`config.mk`:
```
export PLATFORM = ihp-sg13g2
export DESIGN_NAME = usb2_packet_rx
export DESIGN_NICKNAME = d
export VERILOG_FILES = /design/src/rtl/usb2_packet_rx.sv
export SDC_FILE = /design/constraint.sdc
export NUM_CORES = 1
export LEC_CHECK = 0
export BUFFER_PORTS_ARGS = -buffer_cell sg13g2_buf_2
export CORE_MARGIN = 17
export CORE_UTILIZATION = 30
export CTS_BUF_LIST = sg13g2_buf_16
export CTS_CLUSTER_DIAMETER = 60
export CTS_CLUSTER_SIZE = 4
export DETAILED_ROUTE_END_ITERATION = 8
export GPL_TIMING_DRIVEN = 0
export SYNTH_ARGS = -nofsm -noshare
export SYNTH_HDL_FRONTEND = slang
export SYNTH_SLANG_ARGS = --single-unit
```
`constraint.sdc`:
```
create_clock -name phy_clk -period 2 [get_ports phy_clk]
set_clock_uncertainty 0.2 [all_clocks]
set_input_delay 0.1 -clock phy_clk [delete_from_list [all_inputs] [get_ports phy_clk]]
set_output_delay 0.1 -clock phy_clk [all_outputs]
set_load 0.005 [all_outputs]
```
`src/rtl/usb2_packet_rx.sv`:
```
// usb2_packet_rx
// Receive-side USB 2.0 packet decoder sitting behind the ULPI link block
// (phy_clk domain). Each contiguous in_act high period is one packet.
// The first latched byte is the PID, which is validated and classified.
// Tokens are CRC5 checked and split into address, endpoint and frame fields.
// Data payload is CRC16 checked and streamed out with the PID and CRC bytes
// removed. Handshakes are length checked.
//
// Ports
//   phy_clk, reset_n          clock, asynchronous active-low reset
//   in_act, in_byte, in_latch raw link byte stream
//   tok_*                     decoded token (tok_valid pulses once)
//   hs_*                      decoded handshake (hs_valid pulses once)
//   dat_*                     data packet start, payload stream, end status
//   err_pid/err_crc/err_len   one-cycle error pulses, at most one per packet
//   fsm_state                 current decoder state, for observation
//
// Handshake semantics: there is no back-pressure. A byte is consumed exactly
// when in_latch=1 and in_act=1. Every output is registered. The *_valid,
// *_start, *_end and err_* outputs are single-cycle pulses.
module usb2_packet_rx #(
   parameter int MAX_DATA = 1024
) (
   input  logic        phy_clk,
   input  logic        reset_n,
   input  logic        in_act,
   input  logic [7:0]  in_byte,
   input  logic        in_latch,
   output logic        tok_valid,
   output logic [3:0]  tok_pid,
   output logic [6:0]  tok_addr,
   output logic [3:0]  tok_endp,
   output logic [10:0] tok_frame,
   output logic        hs_valid,
   output logic [3:0]  hs_pid,
   output logic        dat_start,
   output logic [3:0]  dat_pid,
   output logic        dat_valid,
   output logic [7:0]  dat_byte,
   output logic        dat_end,
   output logic        dat_crc_ok,
   output logic [10:0] dat_len,
   output logic        err_pid,
   output logic        err_crc,
   output logic        err_len,
   output logic [2:0]  fsm_state
);

   typedef enum logic [2:0] {
      ST_IDLE    = 3'd0,
      ST_PID     = 3'd1,
      ST_TOKEN   = 3'd2,
      ST_DATA    = 3'd3,
      ST_HS      = 3'd4,
      ST_DISCARD = 3'd5,
      ST_END     = 3'd6
   } state_t;

   // The byte counter counts every byte after the PID, CRC bytes included.
   localparam logic [10:0] PAY_LIM = 11'(MAX_DATA + 2);
   localparam logic [10:0] CNT_SAT = 11'(MAX_DATA + 3);
   localparam logic [10:0] LEN_OVF = 11'(MAX_DATA + 1);

   state_t      state, state_nxt;
   logic        act_q;
   logic [10:0] cnt;
   logic [7:0]  d0, d1;
   logic [4:0]  crc5;
   logic [15:0] crc16;
   logic [3:0]  pid_q;
   logic        rx_state, pid_lat, body_lat, rx_end;

   function automatic state_t pid_class(input logic [7:0] b);
      state_t r;
      if (b[7:4] != ~b[3:0])                       r = ST_DISCARD;
      else if (b[1:0] == 2'b01 || b[3:0] == 4'b0100) r = ST_TOKEN;
      else if (b[1:0] == 2'b11)                    r = ST_DATA;
      else if (b[1:0] == 2'b10)                    r = ST_HS;
      else                                         r = ST_DISCARD;
      return r;
   endfunction

   // CRC5 in the conventional (left-shifting) register, bits taken LSB first.
   function automatic logic [4:0] crc5_byte(input logic [4:0] c, input logic [7:0] b);
      logic [4:0] r;
      logic       fb;
      r = c;
      for (int i = 0; i < 8; i++) begin
         fb = b[i] ^ r[4];
         r  = {r[3:0], 1'b0};
         if (fb) r = r ^ 5'b00101;
      end
      return r;
   endfunction

   // CRC16 in the reflected (right-shifting) register; good residual is 16'hB001.
   function automatic logic [15:0] crc16_byte(input logic [15:0] c, input logic [7:0] b);
      logic [15:0] r;
      logic        fb;
      r = c;
      for (int i = 0; i < 8; i++) begin
         fb = b[i] ^ r[0];
         r  = {1'b0, r[15:1]};
         if (fb) r = r ^ 16'hA001;
      end
      return r;
   endfunction

   // A packet may only start on a genuine in_act rising edge. act_q resets
   // high so that a packet cut in half by reset is ignored until in_act drops.
   always_comb begin
      rx_state = (state == ST_TOKEN) || (state == ST_DATA) || (state == ST_HS);
      pid_lat  = in_act && in_latch &&
                 ((state == ST_PID) || (!act_q && (state == ST_IDLE || state == ST_END)));
      body_lat = in_act && in_latch && rx_state;
      rx_end   = !in_act && rx_state;
   end

   always_comb begin
      state_nxt = state;
      case (state)
         ST_IDLE, ST_END: begin
            state_nxt = ST_IDLE;
            if (in_act && !act_q) state_nxt = in_latch ? pid_class(in_byte) : ST_PID;
         end
         ST_PID: begin
            if (!in_act)       state_nxt = ST_IDLE;
            else if (in_latch) state_nxt = pid_class(in_byte);
         end
         ST_TOKEN, ST_DATA, ST_HS: begin
            if (!in_act) state_nxt = ST_END;
         end
         ST_DISCARD: begin
            if (!in_act) state_nxt = ST_IDLE;
         end
         default: state_nxt = ST_IDLE;
      endcase
   end

   always_ff @(posedge phy_clk or negedge reset_n) begin
      if (!reset_n) begin
         state <= ST_IDLE;
         act_q <= 1'b1;
      end else begin
         state <= state_nxt;
         act_q <= in_act;
      end
   end

   assign fsm_state = state;

   always_ff @(posedge phy_clk or negedge reset_n) begin
      if (!reset_n) begin
         cnt        <= '0;
         d0         <= '0;
         d1         <= '0;
         crc5       <= '0;
         crc16      <= '0;
         pid_q      <= '0;
         tok_valid  <= 1'b0;
         tok_pid    <= '0;
         tok_addr   <= '0;
         tok_endp   <= '0;
         tok_frame  <= '0;
         hs_valid   <= 1'b0;
         hs_pid     <= '0;
         dat_start  <= 1'b0;
         dat_pid    <= '0;
         dat_valid  <= 1'b0;
         dat_byte   <= '0;
         dat_end    <= 1'b0;
         dat_crc_ok <= 1'b0;
         dat_len    <= '0;
         err_pid    <= 1'b0;
         err_crc    <= 1'b0;
         err_len    <= 1'b0;
      end else begin
         tok_valid  <= 1'b0;
         hs_valid   <= 1'b0;
         dat_start  <= 1'b0;
         dat_valid  <= 1'b0;
         dat_end    <= 1'b0;
         dat_crc_ok <= 1'b0;
         err_pid    <= 1'b0;
         err_crc    <= 1'b0;
         err_len    <= 1'b0;

         if (pid_lat) begin
            cnt   <= '0;
            crc5  <= 5'b11111;
            crc16 <= 16'hFFFF;
            pid_q <= in_byte[3:0];
            if (in_byte[7:4] != ~in_byte[3:0]) begin
               err_pid <= 1'b1;
            end else if (pid_class(in_byte) == ST_DATA) begin
               dat_start <= 1'b1;
               dat_pid   <= in_byte[3:0];
            end
         end

         if (body_lat) begin
            if (cnt != CNT_SAT) cnt <= cnt + 11'd1;
            d0    <= in_byte;
            d1    <= d0;
            crc5  <= crc5_byte(crc5, in_byte);
            crc16 <= crc16_byte(crc16, in_byte);
            // d1 is two bytes behind the incoming one, so it can never be CRC.
            if (state == ST_DATA && cnt >= 11'd2 && cnt < PAY_LIM) begin
               dat_valid <= 1'b1;
               dat_byte  <= d1;
            end
         end

         if (rx_end) begin
            case (state)
               ST_TOKEN: begin
                  if (cnt != 11'd2)          err_len <= 1'b1;
                  else if (crc5 != 5'b01100) err_crc <= 1'b1;
                  else begin
                     tok_valid <= 1'b1;
                     tok_pid   <= pid_q;
                     tok_addr  <= d1[6:0];
                     tok_endp  <= {d0[2:0], d1[7]};
                     tok_frame <= {d0[2:0], d1};
                  end
               end
               ST_HS: begin
                  if (cnt != 11'd0) err_len <= 1'b1;
                  else begin
                     hs_valid <= 1'b1;
                     hs_pid   <= pid_q;
                  end
               end
               default: begin
                  dat_end <= 1'b1;
                  if (cnt < 11'd2) begin
                     err_len <= 1'b1;
                     dat_len <= '0;
                  end else if (cnt > PAY_LIM) begin
                     err_len <= 1'b1;
                     dat_len <= LEN_OVF;
                  end else begin
                     dat_len <= cnt - 11'd2;
                     if (crc16 != 16'hB001) err_crc    <= 1'b1;
                     else                   dat_crc_ok <= 1'b1;
                  end
               end
            endcase
         end
      end
   end

endmodule

```
Word-level counts from Yosys, hierarchy flattened. Index checks and enable logic that the tools add are counted.

Magnitude comparators: 4. Mux-type cells: 86. $add $sub $neg: 2. Bitwise logic cells: 38. Equality and inequality tests: 19. Reductions and logical operators: 27.

Operator list (count): $mux W16 (17); $mux W3 (19); $mux W11 (5); $mux W5 (9); $mux W1 (33); $not A2 Y3 (8); $ne A16 B16 Y1 const B (1); $not A2 Y2 (8); $xor A1 B1 Y1 (16); $pmux W3 S4 (1); $add A11 B1 Y11 const B (1); $ge A11 B2 Y1 const B (1); $gt A11 B11 Y1 const B (1); $lt A11 B11 Y1 const B (1); $lt A11 B2 Y1 const B (1); $ne A11 B11 Y1 const B (1); $ne A11 B2 Y1 const B (1); $reduce_bool A11 Y1 (1); $sub A11 B2 Y11 const B (1); $eq A3 B2 Y1 const B (3); $eq A3 B3 Y1 const B (3); $reduce_and A3 Y1 (3); $logic_and A1 B1 Y1 (8); $logic_or A1 B1 Y1 (5); other kinds (18) (28).

Word-level logic and storage cells: 201. Output and inout port bits: 65. Bits in registers: 118. Bits of input ports: 12.

Logic depth before layout (Yosys ltp). Gate-level depths: netlist of the first run.

Depth after elaboration: 26. Depth in mapped cells: 10. Depth with buffers taken out: 6.

Worst setup path after synthesis of the first run. OpenSTA, ideal clock, no wires.

Path kind: register -> register. Start: reg cnt[2]. End: reg hs_pid[0]. Library setup time: 0.122 ns. Stages on the path, launching flop included: 8. Arrival: 1.254 ns. Path buffers: 1. Slack: 0.425 ns. Data required time: 1.678 ns. Period minus slack after synthesis: 1.575 ns. Cell sequence: dfrbpq_1 buf_16 nor4_2 nand3_1 nand2b_2 or3_1 nor3_2 mux2_1.

Longest elaborated chain between the ends: 3.

RTL lines: from (decl) (RTL line 66) `logic [10:0] cnt;`; from (signal assigned) (RTL line 202) `if (cnt != CNT_SAT) cnt <= cnt + 11'd1;`; $reduce_bool A11 Y1 (RTL line 228) `if (cnt != 11'd0) err_len <= 1'b1;`; $not A1 Y1 (no line); $reduce_and A3 Y1 (no line); to (signal assigned) (RTL line 231) `hs_pid <= pid_q;`; to (decl) (RTL line 35) `output logic [3:0] hs_pid,`.

Every way passes these cells. A chain may end at the register's enable or synchronous reset.

Worst setup path after layout of the first run.
Start: in in_act. End: reg dat_pid[2].

Longest elaborated chain between the ends: 3.

RTL lines: from (decl) (RTL line 26) `input logic in_act,`; $logic_and A1 B1 Y1 (2 in a row) (RTL line 113) `pid_lat = in_act && in_latch &&`; $reduce_and A3 Y1 (no line); to (signal assigned) (RTL line 197) `dat_pid <= in_byte[3:0];`; to (decl) (RTL line 37) `output logic [3:0] dat_pid,`.

Every way passes these cells.

==> results of run 1 <==
-- cell usage after synthesis (8+ instances only) --
cell type	number	area [µm²]
a22oi_1	20	217
mux2_1	51	925
buf_4	9	131
nor2_1	33	240
buf_2	12	109
a21oi_1	16	145
nor3_1	15	136
a21o_1	11	140
xor2_1	15	218
o21ai_1	24	218
nand2_1	13	94.3
inv_1	21	114
dfrbpq_1	107	5240
nor2b_1	8	72.6
xnor2_1	43	624
nand4_1	10	109
buf_1	24	174
nand3_1	19	172
-- power by group through the flow --
stage	logic (mW)	registers, mW	clock network (mW)
CTS	2.20	4.04	1.88
floorplan	1.55	3.99	0
detailed placement	2.15	4.06	0
finish	2.26	4.03	1.85
global placement	2.06	4.06	0
global route	2.46	4.08	1.96
-- through the flow --
| step | power [mW] | setup TNS [ns] |
|---|---|---|
| after floorplan | 5.55 | 0 |
| after global placement | 6.12 | 0 |
| after detailed placement | 6.21 | -2.48 |
| after CTS | 8.11 | 0 |
| after global routing | 8.50 | 0 |
| final | 8.14 | 0 |
-- cells by family after synthesis --
| logic type | Yosys count | synth area share (%) |
|---|---|---|
| flip-flops | 107 | 54.3 |
| XOR/XNOR | 58 | 8.73 |
| AO/OA/AOI/OAI | 71 | 7.46 |
| buffers and inverters | 71 | 6.98 |
| multiplexers | 51 | 9.59 |
| AND/OR/NAND/NOR | 133 | 12.9 |
-- area by class of cell --
| class | count | area share, % |
|---|---|---|
| timing repair buffer | 126 | 9.91 |
| inverter | 22 | 1.05 |
| buffer | 49 | 4.77 |
| clock inverter | 5 | 0.234 |
| multi-input combinational | 313 | 32.2 |
| clock buffer | 17 | 6.64 |
| sequential | 107 | 45.2 |
-- sequential cells by signal, summed over array words and instances, names as in the netlist, 3 cells and up --
register,flops
crc5,5
d1,8
pid_q,4
fsm_state,3
dat_byte,8
dat_len,11
d0,8
tok_pid,4
hs_pid,4
tok_endp,4
cnt,11
dat_pid,4
tok_addr,6
crc16,16
-- layer usage --
metal | up-vias | global-route usage (%)
Metal1 | 2052 | -
Metal5 | - | 0
Metal4 | 0 | 0
Metal3 | 80 | 8.74
Metal2 | 1782 | 12.8
-- critical path, cell delays in order --
cell	delay, ns
dlygate4sd3_1	0.35
buf_4	0.10
buf_1	0.17
and2_1	0.12
buf_1	0.12
and4_1	0.17
buf_2	0.11
buf_4	0.14
nand4_1	0.16
buf_2	0.16
mux2_1	0.14
-- path summary, 6_finish.rpt --
path                              startpoint           end  slack, ns  depth (start not counted)
worst max-delay path                  in_act    dat_pid[2]       0.05                         11
worst max register to register  fsm_state[2]   tok_addr[2]       0.08                         12
worst min register to register    dat_pid[0]    dat_pid[0]       0.08                          1
max in group asynchronous            reset_n     dat_valid       0.78                          5
worst min-delay path                 reset_n  fsm_state[1]      0.008                          2
min in group phy_clk              in_byte[3]         d0[3]       0.04                          2
-- what timing repair did --
item,4_1_cts,5_1_grt
pin swaps,3,4
endpoints found under the hold margin,10,0
gates resized for setup,4,10
hold buffers,7,0
setup endpoints to repair,28,48
setup buffers,2,8
==> impl_metrics.tcl, run 1 <==
set metrics [dict create \
    die_area_um2 45500 \
    firstDrtPassIters 5 \
    highest_layer "Metal4" \
    clk_latency_ns 0.22 \
    fin_cells 639 \
    fp.dieW_um 213 \
    run_status "finished with violations" \
    critical_path.max_fanout 8 \
    vias 3914 \
    start_util_pct 31.1 \
    core_um2 31000 \
    most-common-layout-cells "dfrbpq_1 (107), buf_2 (91), buf_1 (61)" \
    synthesis.area_um2 9650 \
    cts_buffer_depth 2 \
    drv_fanout 1 \
    grt_max_degree 17 \
    wl_per_cell_um 28.4 \
    finalNetCount 648 \
    routed_wl_um 18100 \
    dp_slack_ns -0.131 \
    p_sw_mw 2.00 \
    grt_pass1_wl_um 27500 \
    crit_path_end_kind "flop" \
    rsz0062_at_grt "no" \
    violations "max-fanout violations" \
    p_comb_share_pct 27.8 \
    yosysUniqueCellTypes 34 \
    peakVddDrop_mv 6.94 \
    wl_metal3_um 8350 \
    p_sw_share_pct 24.6 \
    required_ns 1.90 \
    power_density_nw_per_um2 702 \
    ios 77 \
    cts_made_buffers 17 \
    regArea_um2 5240 \
    dp_hpwl_um 13800 \
    syn_nets 503 \
    ant_nets 0 \
    grt_pass1_vias 4001 \
    cp-start-kind "primary input" \
    drive_above_1_share_pct 20.7 \
    hold_class "primary input to async pin" \
    hold_viol 0 \
    worst_pin_slew_ns 0.315 \
    wl_metal4_um 334 \
    synth_cells 491 \
    setup_violations 0 \
    cts_tree "built" \
    diodes 0 \
    seq_area_frac_synth_pct 54.3 \
    intPower_mw 6.14 \
    synth_warnings 1 \
    setup_slack_ns 0.0544 \
    antenna_found_initial 0 \
    leakage_nw 1300 \
    clk_pin_slew_ns 0.03 \
    via_per_inst 6.13 \
    critical_path_class "primary input to flop" \
    synth-main-ff-cell "dfrbpq_1" \
    postLayoutCoreUtil_pct 37.4 \
    postPlaceCellArea_um2 10600 \
    htreeDepth 4 \
    grt_use_total_pct 5.29 \
    area_delta_synth_final_pct 20.3 \
    drt_iter0_markers 188 \
    pwr-share-clk_pct 22.7 \
    placedCellCount 600 \
    p_seq_share_pct 49.5 \
    drv_cap 0 \
    std_cell_rows 46 \
    slew_headroom_pct 87.4 \
    final_common_cell "dfrbpq_1" \
    hold_ws_ns 0.00831 \
    avgSynthCellArea_um2 19.6 \
    period_minus_slack_ns 1.95 \
    drt-metal2-wl_um 9450 \
    die_h_um 213 \
    drv_slew 0 \
    clock_sinks 107 \
    design_area_um2 11600 \
    ys_seq_elements 107 \
    place_congestion 0.446 \
    tap_cells 0 \
    nFillCells 1908 \
    ctsRootBufferMaster "buf_16" \
    period_share_pct 97.3 \
    io_buffer_count 70 \
    fmax_mhz 514 \
    grt_remaining_overflow 0 \
    arrival_ns 1.84 \
    multi_input_area_um2 3740 \
    drc 0 \
]
Power figures use the tool's default switching activity.
==> inputs of run 2 (changes only) <==
- CTS_BUF_LIST: sg13g2_buf_16 -> unset
- MAX_ROUTING_LAYER: unset -> Metal4
- SLEW_MARGIN: unset -> 20
==> impl_metrics.tcl, run 2 (synthesis gave the netlist of run 1 again) <==
set metrics [dict create \
    pwr-share-clk_pct 22.5 \
    peakVddDrop_mv 6.43 \
    largest_reg_flops 16 \
    rsz0062_at_grt "no" \
    drv_fanout 1 \
    r2r_start "fsm_state[2]" \
    vias 3957 \
    violations "max-fanout violations" \
    die_h_um 213 \
    crit_path_end_kind "flop" \
    start_util_pct 31.1 \
    clk_latency_ns 0.30 \
    p_sw_mw 1.99 \
    drv_slew 0 \
    diodes 0 \
    clock_sinks 107 \
    htreeDepth 4 \
    crit_path_start "fsm_state[2]" \
    slew_headroom_pct 87.1 \
    drv_cap 0 \
    hold_class "primary input to flop" \
    tap_cells 0 \
    intPower_mw 6.11 \
    dp_hpwl_um 13800 \
    p_comb_share_pct 27.9 \
    arrival_ns 1.89 \
    wl_per_cell_um 28.3 \
    top_regs "crc16 (16), cnt (11), dat_len (11)" \
    std_cell_rows 46 \
    ctsRootBufferMaster "buf_8" \
    crit_end "tok_addr[2]" \
    leakage_nw 1300 \
    grt_pass1_wl_um 27600 \
    required_ns 1.98 \
    power_density_nw_per_um2 697 \
    area_delta_synth_final_pct 20.6 \
    drc 0 \
    period_minus_slack_ns 1.91 \
    critical_path.max_fanout 8 \
    firstDrtPassIters 4 \
    routed_wl_um 18100 \
    core_um2 31000 \
    r2r_slack_ns 0.09 \
    worst_pin_slew_ns 0.324 \
    run_status "finished with violations" \
    via_per_inst 6.16 \
    die_area_um2 45500 \
    power_mw 8.11 \
    cts_buffer_depth 2 \
    ios 77 \
    io_buffer_count 70 \
    critical_path_class "flop to flop" \
    p_sw_share_pct 24.6 \
    grt_pass1_vias 4019 \
    top_register "crc16" \
    grt_remaining_overflow 0 \
    clk_pin_slew_ns 0.03 \
    hold_viol 0 \
    cp-start-kind "flop" \
    final_common_cell "dfrbpq_1" \
    grt_use_total_pct 7.33 \
    fp.dieW_um 213 \
    p_seq_share_pct 49.7 \
    most-common-layout-cells "dfrbpq_1 (106), buf_2 (92), buf_1 (61)" \
    cts_tree "built" \
    cts_made_buffers 17 \
    finalNetCount 651 \
    grt_max_degree 17 \
    hold_ws_ns 0.0329 \
    period_share_pct 95.6 \
    antenna_found_initial 0 \
    reg2reg_depth 12 \
    setup_violations 0 \
    reg2reg_to "tok_addr[2]" \
    ant_nets 0 \
    drive_above_1_share_pct 20.7 \
    drt_iter0_markers 226 \
    fmax_mhz 523 \
    place_congestion 0.547 \
]
-- run 2: cell count changes in the layout (fill, tap and decap cells not counted), sizes merged --
cell / previous run / this run
dlygate4sd3: 7 / 10
-- run 2: timing repair --
| action | 4_1_cts | 5_1_grt |
|---|---|---|
| cloned | 0 | 0 |
| gates resized for setup | 4 | 10 |
| hold endpoints to repair | 20 | 0 |
| pin swaps | 3 | 6 |
| setup buffers | 2 | 8 |
| endpoints found under the setup margin | 31 | 50 |
| hold buffers | 10 | 0 |
-- run 2: power by group through the flow --
stage | sequential, mW | combinational, mW | clock [mW]
floorplan | 3.99 | 1.55 | 0
global placement | 4.06 | 2.06 | 0
detailed placement | 4.06 | 2.15 | 0
CTS | 4.03 | 2.20 | 1.85
global route | 4.08 | 2.46 | 1.94
finish | 4.03 | 2.26 | 1.82
-- run 2: metrics by stage --
step	std cells	utilization (%)	area [µm²]	setup TNS (ns)	setup slack, ns
after floorplan	491	-	9650	0	0.425
after CTS	634	37.1	11500	0	0.000222
final	642	37.5	11600	0	0.0870
after global placement	561	33.1	10300	0	0.123
after global routing	642	37.5	11600	0	0.00231
after detailed placement	600	34.0	10600	-2.48	-0.131
-- run 2: cell type report --
type                       count  area (µm²)
fill                        1905       19400
sequential                   107        5240
multi-input combinational    313        3740
timing repair buffer         129        1200
clock buffer                  17         749
buffer                        49         552
inverter                      22         122
clock inverter                 5        27.2
-- run 2: per-layer routing --
metal	share of wire, %	track usage [%]	wire length (µm)	vias to the layer above
Metal2	51	12.8	9250	1786
Metal5	0	-	0	-
Metal1	-	-	-	2057
Metal4	3.0	0.0775	552	0
Metal3	46	8.74	8340	114
-- run 2: worst max-delay path, stage by stage, from the launching register on --
cell      delay, ns
dfrbpq_1       0.18
buf_4          0.07
buf_2          0.11
nor2b_1        0.06
buf_2          0.12
nand3_1        0.13
nor4_2         0.23
inv_2          0.06
or3_1          0.15
buf_4          0.10
buf_8          0.08
buf_2          0.14
mux2_1         0.16
-- run 2: worst min-delay path by stage --
stage	slack [ns]	from	endpoint	cells past startpoint
finish	0.03	in_byte[0]	fsm_state[0]	6
floorplan	-0.003	reset_n	act_q	0
detailed placement	0.08	dat_pid[1]	dat_pid[1]	1
CTS	0.03	in_byte[0]	fsm_state[0]	6
global placement	0.07	dat_pid[0]	dat_pid[0]	1
global route	0.02	in_byte[0]	fsm_state[0]	6
==> inputs of run 3 (changes only) <==
- PLACE_DENSITY: unset -> 0.47
- REMOVE_ABC_BUFFERS: unset -> 1
- clock period: 2 -> 1.7 ns (I/O delays scaled with it)
==> impl_metrics.tcl, run 3 (synthesis gave the netlist of run 1 again) <==
set metrics [dict create \
    drive_above_1_share_pct 20.9 \
    fmax_mhz 610 \
    final_common_cell "dfrbpq_1" \
    holdCritStartpoint "in_act" \
    antenna_found_initial 0 \
    ctsRootBufferMaster "buf_8" \
    diodes 0 \
    clock_sinks 107 \
    run_status "finished with violations" \
    required_ns 1.68 \
    clk_latency_ns 0.30 \
    hold_class "primary input to flop" \
    wl_metal4_um 240 \
    die_area_um2 45500 \
    crit_path_end_kind "flop" \
    worst_pin_slew_ns 0.314 \
    std_cell_rows 46 \
    reg2reg_to "tok_addr[0]" \
    clk_pin_slew_ns 0.03 \
    critical_path_class "flop to flop" \
    grt_pass1_vias 4055 \
    start_util_pct 31.1 \
    peakVddDrop_mv 13.7 \
    tap_cells 0 \
    top_regs "crc16 (16), cnt (11), dat_len (11)" \
    vias 3842 \
    leakage_nw 1290 \
    period_minus_slack_ns 1.64 \
    hold_end "fsm_state[0]" \
    grt_pass1_wl_um 28700 \
    reg2reg_depth 8 \
    largest_reg_flops 16 \
    grt_remaining_overflow 0 \
    routed_wl_um 19000 \
    grt_max_degree 17 \
    die_h_um 213 \
    cts_buffer_depth 2 \
    drc 0 \
    htreeDepth 4 \
    finalNetCount 640 \
    rsz0062_at_grt "no" \
    fp.dieW_um 213 \
    core_um2 31000 \
    violations "max-fanout violations" \
    wl_metal3_um 8610 \
    critical_path.max_fanout 8 \
    setup_violations 0 \
    ant_nets 0 \
    wl_per_cell_um 30.1 \
    nFillCells 1945 \
    top_register "crc16" \
    io_buffer_count 76 \
    cp-start-kind "flop" \
    r2r_slack_ns 0.06 \
    dp_slack_ns -0.443 \
    drv_fanout 1 \
    ios 77 \
    drv_slew 0 \
    area_delta_synth_final_pct 19.3 \
    place_congestion 0.533 \
    most-common-layout-cells "dfrbpq_1 (103), buf_2 (86), buf_1 (58)" \
    cts_tree "built" \
    whs_path_depth 6 \
    postLayoutCoreUtil_pct 37.1 \
    firstDrtPassIters 4 \
    period_share_pct 96.4 \
    cts_made_buffers 17 \
    power_density_nw_per_um2 825 \
    drv_cap 0 \
    dp_hpwl_um 14400 \
    arrival_ns 1.62 \
    setup_slack_ns 0.0604 \
    via_per_inst 6.09 \
    slew_headroom_pct 87.5 \
    drt_iter0_markers 157 \
    hold_viol 0 \
    r2r_start "cnt[2]" \
    drt-metal2-wl_um 10200 \
    grt_use_total_pct 7.74 \
]
## run 3: worst max-delay path by stage
stage	from	end	slack (ns)	cells after the start
after floorplan	fsm_state[1]	cnt[3]	-0.56	5
after global placement	fsm_state[1]	cnt[2]	-1.35	5
after detailed placement	cnt[1]	dat_byte[6]	-0.44	8
after CTS	cnt[1]	dat_byte[6]	0.0006	8
after global routing	cnt[2]	tok_endp[2]	0.003	8
final	cnt[2]	tok_addr[0]	0.06	8
## run 3: metrics by stage
stage | cell area (µm²) | total power [mW] | std cells | hold WS [ns] | setup TNS, ns
2_1_floorplan | 9090 | 6.35 | 442 | -0.0623 | -17.03
3_3_place_gp | 9780 | 7.05 | 518 | 0.0729 | -73.97
3_5_place_dp | 10100 | 7.17 | 567 | 0.0772 | -15.34
4_1_cts | 11300 | 9.46 | 617 | 0.0179 | 0
5_1_grt | 11500 | 9.95 | 631 | 0.0706 | 0
6_report | 11500 | 9.49 | 631 | 0.0469 | 0
## run 3: power by group
| part | internal, mW | switching, mW |
|---|---|---|
| logic | 1.28 | 1.27 |
| registers | 4.44 | 0.355 |
| clock network | 1.42 | 0.729 |
## run 3: cell type report
type / instances / area (µm²) / area share, %
clock inverter: 5 / 27.2 / 0.236
timing repair buffer: 167 / 1590 / 13.8
clock buffer: 17 / 749 / 6.51
multi-input combinational: 313 / 3770 / 32.7
sequential: 107 / 5250 / 45.6
inverter: 22 / 122 / 1.06
## run 3: layer usage
metal	part of all wire, %	global-route usage, %
Metal3	45	9.19
Metal4	1.3	0
Metal5	0	-
Metal2	53	13.6
## run 3: repair_timing
action	in CTS	in global routing
setup buffers	16	14
hold buffers	12	0
setup endpoints to repair	78	56
resized for setup	22	13
pin swaps	10	11
hold endpoints to repair	28	0
## run 3: critical path, stage by stage, from the launching register on
cell and delay, ns:
dfrbpq_1 0.22, buf_4 0.12, nor4_2 0.16, nand2_2 0.11, nor4_2 0.17, inv_2 0.07
or3_1 0.20, buf_4 0.14, mux2_1 0.14
